[config.mk]
export PLATFORM = ihp-sg13g2
export DESIGN_NAME = pipeline_exa_muldiv
export DESIGN_NICKNAME = d
export VERILOG_FILES = /design/src/rtl/pipeline_exa_muldiv.sv
export SDC_FILE = /design/constraint.sdc
export NUM_CORES = 2
export LEC_CHECK = 0
export BUFFER_PORTS_ARGS = -buffer_cell sg13g2_buf_2
export CAP_MARGIN = 20
export CORE_ASPECT_RATIO = 1.25
export CORE_UTILIZATION = 50
export DETAILED_ROUTE_END_ITERATION = 8
export HOLD_SLACK_MARGIN = 0.1
export PLACE_DENSITY = 0.73
export SYNTH_ARGS = -nofsm -noshare
export SYNTH_HDL_FRONTEND = slang
export SYNTH_SLANG_ARGS = --single-unit
[constraint.sdc]
create_clock -name clk -period 4.2 [get_ports clk]
set_input_delay 0.21 -clock clk [delete_from_list [all_inputs] [get_ports clk]]
set_output_delay 0.21 -clock clk [all_outputs]
set_load 0.005 [all_outputs]
[src/rtl/pipeline_exa_muldiv.sv]
// Iterative RV64M multiply/divide unit for the EXA stage: one shift-add or
// restoring-division step per cycle, stalling the pipeline through busy.
module pipeline_exa_muldiv #(
  parameter int unsigned XLEN = 64
) (
  input  logic            clk,
  input  logic            reset,
  input  logic            flush,
  input  logic            start,
  input  logic [2:0]      op,
  input  logic            op_w,
  input  logic [XLEN-1:0] rs1_data,
  input  logic [XLEN-1:0] rs2_data,
  output logic            busy,
  output logic            done,
  output logic [XLEN-1:0] result
);

  localparam int unsigned WLEN = 32;
  localparam int unsigned CntW = $clog2(XLEN + 1);

  typedef enum logic [1:0] {StIdle, StCalc, StDone} state_e;

  state_e              state_q, state_d;
  logic [2*XLEN-1:0]   acc_q, acc_d;
  logic [XLEN-1:0]     b_q, b_d;
  logic [CntW-1:0]     cnt_q, cnt_d;
  logic [2:0]          op_q, op_d;
  logic                op_w_q, op_w_d;
  logic                neg_q, neg_d;
  logic [XLEN-1:0]     result_q, result_d;

  // Operand preparation at accept time
  logic            is_div, sgn_a, sgn_b, a_neg, b_neg, div0, ovf, illegal, neg_start;
  logic [XLEN-1:0] a_ext, b_ext, a_mag, b_mag, a_w_sx, most_neg;

  assign is_div = op[2];
  assign sgn_a  = op[2] ? ~op[0] : (op[1:0] != 2'b11);
  assign sgn_b  = op[2] ? ~op[0] : ~op[1];
  assign a_ext  = op_w ? {{(XLEN-WLEN){sgn_a & rs1_data[WLEN-1]}}, rs1_data[WLEN-1:0]}
                       : rs1_data;
  assign b_ext  = op_w ? {{(XLEN-WLEN){sgn_b & rs2_data[WLEN-1]}}, rs2_data[WLEN-1:0]}
                       : rs2_data;
  assign a_w_sx = {{(XLEN-WLEN){rs1_data[WLEN-1]}}, rs1_data[WLEN-1:0]};
  assign a_neg  = sgn_a & a_ext[XLEN-1];
  assign b_neg  = sgn_b & b_ext[XLEN-1];
  assign a_mag  = a_neg ? -a_ext : a_ext;
  assign b_mag  = b_neg ? -b_ext : b_ext;
  // Remainder follows the dividend sign; everything else is the sign product
  assign neg_start = (is_div & op[1]) ? a_neg : (a_neg ^ b_neg);

  assign most_neg = op_w ? {{(XLEN-WLEN+1){1'b1}}, {(WLEN-1){1'b0}}}
                         : {1'b1, {(XLEN-1){1'b0}}};
  assign div0     = is_div & (b_ext == '0);
  assign ovf      = is_div & ~op[0] & (a_ext == most_neg) & (b_ext == '1);
  assign illegal  = op_w & ~op[2] & (op[1:0] != 2'b00);

  // One iteration step; acc holds {hi, lo} for both multiply and divide
  logic [XLEN:0]     mul_sum, div_r, div_diff;
  logic              div_ge;
  logic [2*XLEN-1:0] step_acc;

  assign mul_sum  = {1'b0, acc_q[2*XLEN-1:XLEN]} + (acc_q[0] ? {1'b0, b_q} : '0);
  assign div_r    = {acc_q[2*XLEN-1:XLEN], acc_q[XLEN-1]};
  assign div_diff = div_r - {1'b0, b_q};
  assign div_ge   = ~div_diff[XLEN];
  assign step_acc = op_q[2]
                  ? {(div_ge ? div_diff[XLEN-1:0] : div_r[XLEN-1:0]), acc_q[XLEN-2:0], div_ge}
                  : {mul_sum, acc_q[XLEN-1:1]};

  // Result formation from the final step
  logic [2*XLEN-1:0] prod, prod_s;
  logic [XLEN-1:0]   dv, dv_s, full, final_res;

  // A W multiply leaves its 64-bit product shifted up by 32 after 32 steps
  assign prod   = op_w_q ? {{XLEN{1'b0}}, step_acc[XLEN+WLEN-1:WLEN]} : step_acc;
  assign prod_s = neg_q ? -prod : prod;
  assign dv     = op_q[1] ? step_acc[2*XLEN-1:XLEN] : step_acc[XLEN-1:0];
  assign dv_s   = neg_q ? -dv : dv;
  assign full   = op_q[2] ? dv_s
                : ((op_q[1:0] == 2'b00) ? prod_s[XLEN-1:0] : prod_s[2*XLEN-1:XLEN]);
  assign final_res = op_w_q ? {{(XLEN-WLEN){full[WLEN-1]}}, full[WLEN-1:0]} : full;

  always_comb begin
    state_d  = state_q;
    acc_d    = acc_q;
    b_d      = b_q;
    cnt_d    = cnt_q;
    op_d     = op_q;
    op_w_d   = op_w_q;
    neg_d    = neg_q;
    result_d = result_q;
    if (flush) begin
      state_d = StIdle;
    end else begin
      unique case (state_q)
        StIdle: begin
          if (start) begin
            op_d   = op;
            op_w_d = op_w;
            neg_d  = neg_start;
            cnt_d  = op_w ? CntW'(WLEN) : CntW'(XLEN);
            if (is_div) begin
              b_d   = b_mag;
              acc_d = {{XLEN{1'b0}},
                       (op_w ? {a_mag[WLEN-1:0], {(XLEN-WLEN){1'b0}}} : a_mag)};
            end else begin
              b_d   = a_mag;
              acc_d = {{XLEN{1'b0}}, b_mag};
            end
            if (illegal) begin
              result_d = '0;
              state_d  = StDone;
            end else if (div0) begin
              result_d = op[1] ? (op_w ? a_w_sx : rs1_data) : '1;
              state_d  = StDone;
            end else if (ovf) begin
              result_d = op[1] ? '0 : a_ext;
              state_d  = StDone;
            end else begin
              state_d = StCalc;
            end
          end
        end
        StCalc: begin
          acc_d = step_acc;
          cnt_d = cnt_q - CntW'(1);
          if (cnt_q == CntW'(1)) begin
            result_d = final_res;
            state_d  = StDone;
          end
        end
        StDone:  state_d = StIdle;
        default: state_d = StIdle;
      endcase
    end
  end

  always_ff @(posedge clk) begin
    if (reset) begin
      state_q  <= StIdle;
      acc_q    <= '0;
      b_q      <= '0;
      cnt_q    <= '0;
      op_q     <= '0;
      op_w_q   <= 1'b0;
      neg_q    <= 1'b0;
      result_q <= '0;
    end else begin
      state_q  <= state_d;
      acc_q    <= acc_d;
      b_q      <= b_d;
      cnt_q    <= cnt_d;
      op_q     <= op_d;
      op_w_q   <= op_w_d;
      neg_q    <= neg_d;
      result_q <= result_d;
    end
  end

  assign busy   = ((state_q == StIdle) & start & ~flush) | (state_q == StCalc);
  assign done   = (state_q == StDone);
  assign result = result_q;

endmodule

# After elaboration in Yosys (flattened, before gate mapping)
# Cells that the tools add are included.
[totals] ff_bits=270 input_bits=136 out_inout_bits=66 word_cells=95
[classes] add_sub_neg=7 n_eq_ne=9 n_mux=41 bitwise_logic=20 reduce_logical=10
[op_table] op="64-bit two-way mux" n=22
[op_table] op="128-bit two-way mux" n=4
[op_table] op="128-bit case mux with 2 select lines" n=1
[op_table] op="64-bit negation" n=3
[op_table] op="128-bit negation" n=1
[op_table] op="64-bit case mux with 2 select lines" n=1
[op_table] op="64-bit by 64-bit adder with 65-bit output" n=1
[op_table] op="65-bit by 64-bit subtractor with 65-bit output" n=1
[op_table] op="64-bit == test" n=1
[op_table] op="64-bit == test, second input constant" n=1
[op_table] op="64-bit logical NOT" n=1
[op_table] op="63-bit two-way mux" n=1
[op_table] op="7-bit two-way mux" n=2
[op_table] op="7-bit case mux with 2 select lines" n=1
[op_table] op="1-bit bitwise AND" n=13
[op_table] op="2-bit two-way mux" n=5
[op_table] op="7-bit by 1-bit == test with 1-bit output, second input constant" n=1
[op_table] op="7-bit by 1-bit subtractor with 7-bit output, second input constant" n=1
[op_table] op="2-bit != test, second input constant" n=3
[op_table] op="3-bit AND reduction" n=2
[op_table] op="1-bit NOT" n=5
[op_table] op="5-bit AND reduction" n=1
[op_table] op="2-bit logical NOT" n=2
[op_table] op="4-bit != test, second input constant" n=1
[op_table] op="9 further kinds" n=12

# Longest topological paths before layout
[depth] ltp_word=12 depth_mapped=36 depth_no_buf=21

# Least setup slack after synthesis
# No wires, ideal clock.
[synth_path] path_kind="flip-flop to flip-flop" start="register acc_q[63]" end="register result_q[62] (netlist: result[62])" arrival_ps=3751 required_time_ps=4076 setup_slack_ps=325 stages_incl_launch_ff=35 path_cell_list="dfrbpq_1 buf_4 nand2b_2 buf_8 o21ai_1 buf_2 a221oi_1 a221oi_1 buf_4 a21o_1 buf_4 a21oi_2 a21oi_2 buf_8 a221oi_1 buf_8 buf_8 nand4_1 nand4_1 buf_4 nand3_1 a221oi_1 buf_1 nand4_1 buf_2 or3_1 buf_2 nor3_1 nand4_1 buf_4 nor3_2 mux2_1 mux2_1 a221oi_1 nor3_1"
[synth_between] elab_chain_len=11 word_cells_on_any_way=15 classes_between="3 x add/sub; 11 x mux; 1 x bitwise"
[synth_rtl] item="from (decl)" line="25" text="logic [2*XLEN-1:0] acc_q, acc_d;"
[synth_rtl] item="from (signal assigned)" line="142" text="acc_q <= '0;"
[synth_rtl] item="from (signal assigned)" line="151" text="acc_q <= acc_d;"
[synth_rtl] item="65-bit by 64-bit subtractor with 65-bit output" line="65" text="assign div_diff = div_r - {1'b0, b_q};"
[synth_rtl] item="64-bit two-way mux / 1-bit NOT (equally long branches)" line="68, 66"
[synth_rtl] item="128-bit two-way mux (*)" line="68" text="? {(div_ge ? div_diff[XLEN-1:0] : div_r[XLEN-1:0]), acc_q[XLEN-2:0], div_ge}"
[synth_rtl] item="128-bit two-way mux" line="76" text="assign prod = op_w_q ? {{XLEN{1'b0}}, step_acc[XLEN+WLEN-1:WLEN]} : step_acc;"
[synth_rtl] item="128-bit negation" line="77" text="assign prod_s = neg_q ? -prod : prod;"
[synth_rtl] item="128-bit two-way mux" line="77"
[synth_rtl] item="64-bit two-way mux" line="81" text=": ((op_q[1:0] == 2'b00) ? prod_s[XLEN-1:0] : prod_s[2*XLEN-1:XLEN]);"
[synth_rtl] item="64-bit two-way mux (*)" line="80" text="assign full = op_q[2] ? dv_s"
[synth_rtl] item="64-bit two-way mux (*)" line="82" text="assign final_res = op_w_q ? {{(XLEN-WLEN){full[WLEN-1]}}, full[WLEN-1:0]} : full;"
[synth_rtl] item="64-bit two-way mux (*)" line="128" text="if (cnt_q == CntW'(1)) begin"
[synth_rtl] item="64-bit case mux with 2 select lines (*)" line="96" text="unique case (state_q)"
[synth_rtl] item="to (signal assigned)" line="157" text="result_q <= result_d;"
[synth_rtl] item="to (decl)" line="31" text="logic [XLEN-1:0] result_q, result_d;"
# Mark *: on every way between the ends. The rest lies on a longest branch, timed or not. The select of a mux whose other input is x is not followed.
# A chain may end at the register's enable or synchronous reset.

# Final worst setup path
[layout_path] start="register b_q[37]" end="register result_q[48] (netlist: result[48])"
[layout_between] elab_chain_len=11 word_cells_on_any_way=17 classes_between="4 x add/sub; 12 x mux; 1 x bitwise"
[layout_rtl] item="from (decl)" line="26" text="logic [XLEN-1:0] b_q, b_d;"
[layout_rtl] item="from (signal assigned)" line="143" text="b_q <= '0;"
[layout_rtl] item="from (signal assigned)" line="152" text="b_q <= b_d;"
[layout_rtl] item="65-bit by 64-bit subtractor with 65-bit output / 64-bit two-way mux (equally long branches)" line="65, 63"
[layout_rtl] item="64-bit two-way mux, or another cell as far along" line="68"
[layout_rtl] item="128-bit two-way mux (*)" line="68"
[layout_rtl] item="128-bit two-way mux" line="76"
[layout_rtl] item="128-bit negation" line="77"
[layout_rtl] item="128-bit two-way mux" line="77"
[layout_rtl] item="64-bit two-way mux" line="81"
[layout_rtl] item="64-bit two-way mux (*)" line="80"
[layout_rtl] item="64-bit two-way mux (*)" line="82"
[layout_rtl] item="64-bit two-way mux (*)" line="128"
[layout_rtl] item="64-bit case mux with 2 select lines (*)" line="96"
# Marked as above.

==> flow_metrics.env <==
export IMPL_pwr_density_cell_nw_per_um2=111
export IMPL_syn2layout_area_growth_pct=13.7
export IMPL_antenna_cells=0
export IMPL_overflow=0
export IMPL_yosys_area_top_type="dfrbpq_1"
export IMPL_routedWlPerCell_microns=36.0
export IMPL_synth_xor_area_share_pct=7.86
export IMPL_syn_inst=7169
export IMPL_ir_drop_v=0.00359
export IMPL_drt_wl_total_mm=297
export IMPL_critPathSlowestCell="a221oi_1"
export IMPL_synth_comb_area_leader="simple AND/OR/NAND/NOR gates"
export IMPL_h_tree_depth=3
export IMPL_slew_headroom_pct=69.7
export IMPL_synth_compound_area_share_pct=25.2
export IMPL_yosysMostFrequentCell="nor2_1"
export IMPL_synth_sequential_area_ratio_pct=16.8
export IMPL_nNetsFinal=8380
export IMPL_p_leak_nw=4500
export IMPL_initial_core_util_pct=50.6
export IMPL_rsz0062_at_grt="true"
export IMPL_core_area_sq_um=155000
export IMPL_clkTransAtPathRegs_ns=0.03
export IMPL_start_kind="flop"
export IMPL_ys_top_cells_by_area="dfrbpq_1, o21ai_1, nor2_1"
export IMPL_cpMostUsedCell="buf_2"
export IMPL_drv_slew=0
export IMPL_setup_viol=61
export IMPL_hold_violations=0
export IMPL_drtPass1Iterations=6
export IMPL_vias_per_cell=7.27
export IMPL_violations="negative setup slack"
export IMPL_antenna_found_initial=0
export IMPL_status="complete, but fails checks"
export IMPL_arrival_ns=4.71
export IMPL_maxCapViolCount=0
export IMPL_drv_fanout=0
export IMPL_insertion_delay_ns=0.29
export IMPL_cts_path_max_buffers=3
export IMPL_instances_no_fill=8249
export IMPL_ios=202
export IMPL_fin_skew_ns=0.0111
export IMPL_syn_area_per_cell_sq_um=11.0
export IMPL_setup_ws_ns=-0.341
export IMPL_tightest_slew_ns=0.759
export IMPL_grt_usage_pct=19.7
export IMPL_crit_type="flop to flop"
export IMPL_post_place_cells=8060
export IMPL_fillers=9081
export IMPL_ys_types=41
export IMPL_finish_instance_area_sq_um=89500
export IMPL_required_ns=4.37
export IMPL_vias=59982
export IMPL_clock_sinks=270
export IMPL_drt_iter0_drc=7922
export IMPL_timing_fmax_mhz=220
export IMPL_drc_errors=0
export IMPL_yosysWarnings=1
export IMPL_place_area_sq_um=85100
export IMPL_rows=116
export IMPL_grt_pass1_vias=53120
export IMPL_cts_tree="done"
export IMPL_port_buffers=201
export IMPL_grt_start_max_net_pins=9
export IMPL_synth_common_cells="nor2_1, buf_1, o21ai_1"
export IMPL_tapCellCount=0
export IMPL_chipHeight_microns=478
export IMPL_fp_dieArea_sq_um=186000
export IMPL_hp_class="input pin to flop"
export IMPL_grt_pass1_wl_mm=416
export IMPL_drive_gt1_share_pct=7.77
export IMPL_synthSimpleGateAreaFrac_pct=33.7
export IMPL_cts_root_buf="buf_16"
export IMPL_synth_seq_cells=270
export IMPL_place_congestion=0.753
export IMPL_synth_top_area_share_pct=16.8
export IMPL_min_period_ns=4.54
export IMPL_fp_dieW_microns=390
export IMPL_syn_area_sq_um=78600
export IMPL_numCtsBuffers=43
export IMPL_dpl_hpwl_mm=253
export IMPL_max_stage_delay_ns=0.35
export IMPL_endpoint_kind="flop"
export IMPL_fin_crit_sh_pct=108
export IMPL_synthFlopType="dfrbpq_1"
export IMPL_path_max_fanout=7
export IMPL_ant_nets=0
export IMPL_post_synth_mux_area_share_pct=3.70
[sequential cells by signal (all words and copies together), names as in the netlist]
| register | flops |
|---|---|
| neg_q | 1 |
| b_q | 64 |
| cnt_q | 7 |
| op_w_q | 1 |
| acc_q | 128 |
| op_q | 3 |
| state_q | 2 |
| result | 64 |
[critical path: cells and delay by family (launching register included)]
family | cells | cell delay (ns)
DFF | 1 | 0.21
buffers and inverters | 11 | 1.26
and+or+nand+nor | 10 | 1.36
muxes | 1 | 0.15
AOI/OAI and AO/OA | 8 | 1.43
[logic make-up after synthesis]
kind of cell,Yosys count
and+or+nand+nor,3072
buffers and inverters,1272
AOI/OAI and AO/OA,1972
DFF,270
xor gates and xnor gates,426
other,1
muxes,156
[per-layer routing]
layer   wire (microns)  up-vias  share of wire (%)  track usage, %
Metal5            2660        -               0.90           0.113
Metal4           67500      484                 23            9.92
Metal3          115000     5863                 39            27.2
Metal2          112000    27059                 38            44.5
Metal1               -    26576                  -               -
[what timing repair did]
action | 4_1_cts | 5_1_grt
gates resized for setup | 59 | 161
setup buffers | 67 | 78
pin swaps | 54 | 202
hold buffers | 2 | 0
hold endpoints to repair | 1 | 0
endpoints found under the setup margin | 64 | 64
[report_power, final]
part,switching (W),internal [W],total (W)
Sequential,0.0000958,0.00364,0.00373
Clock,0.000924,0.00170,0.00263
Combinational,0.00239,0.00122,0.00361
[cell usage in the layout (no fill, tap or decap), types with 7 or more instances in the layout]
cell	instances
buf_8	38
nand2b_1	205
dfrbpq_1	256
a22oi_1	224
a21o_2	7
nor4_1	81
a21oi_1	646
nand2_1	627
nor2b_1	172
and4_1	35
nor2_2	27
o21ai_1	747
a21o_1	117
or4_1	38
nand4_1	124
nor2_1	860
xnor2_1	275
or2_1	100
a21oi_2	37
and2_1	137
nor2b_2	10
dfrbpq_2	14
tiehi	270
nand3_1	248
and3_1	40
buf_4	30
nor3_2	21
nand2_2	19
a221oi_1	194
buf_1	1387
nor4_2	24
or3_1	39
inv_1	225
xor2_1	151
nand3b_1	37
buf_2	346
nor3_1	216
mux2_1	151
buf_16	51
[worst paths after layout]
kind / slack [ns] / to / startpoint / depth (start not counted)
setup / recovery: -0.34 / result[48]$_SDFFE_PP0P_ / b_q[37]$_SDFFE_PP0P_ / 30
setup reg to reg: -0.34 / result[48]$_SDFFE_PP0P_ / b_q[37]$_SDFFE_PP0P_ / 30
hold reg to reg: 0.31 / cnt_q[4]$_SDFFE_PP0P_ / cnt_q[4]$_SDFFE_PP0P_ / 2
hold / removal: 0.24 / op_q[0]$_SDFFE_PP0P_ / op[0] / 3
[metrics by stage]
stage	hold WS, ns	util [%]	TNS [ns]	total power (W)	setup slack, ns
CTS	0.177	56.7	-0.0219	0.00966	-0.0112
floorplan	0.269	-	0	0.00576	0.325
global route	0.200	57.6	-22.95	0.0102	-0.504
finish	0.241	57.6	-10.54	0.00997	-0.341
global placement	0.301	54.8	-11.72	0.00699	-0.415
detailed placement	0.303	54.8	-19.62	0.00703	-0.553
[area by class of cell]
type / count / area (sq um) / share of cell area (%)
multi-input combinational: 5626 / 56100 / 62.7
timing repair buffer: 1805 / 14700 / 16.4
inverter: 228 / 1250 / 1.39
clock inverter: 1 / 7.26 / 0.00811
sequential: 270 / 13300 / 14.8
tie: 270 / 1960 / 2.19
clock buffer: 49 / 2220 / 2.48
Power figures use the tool's default switching activity.
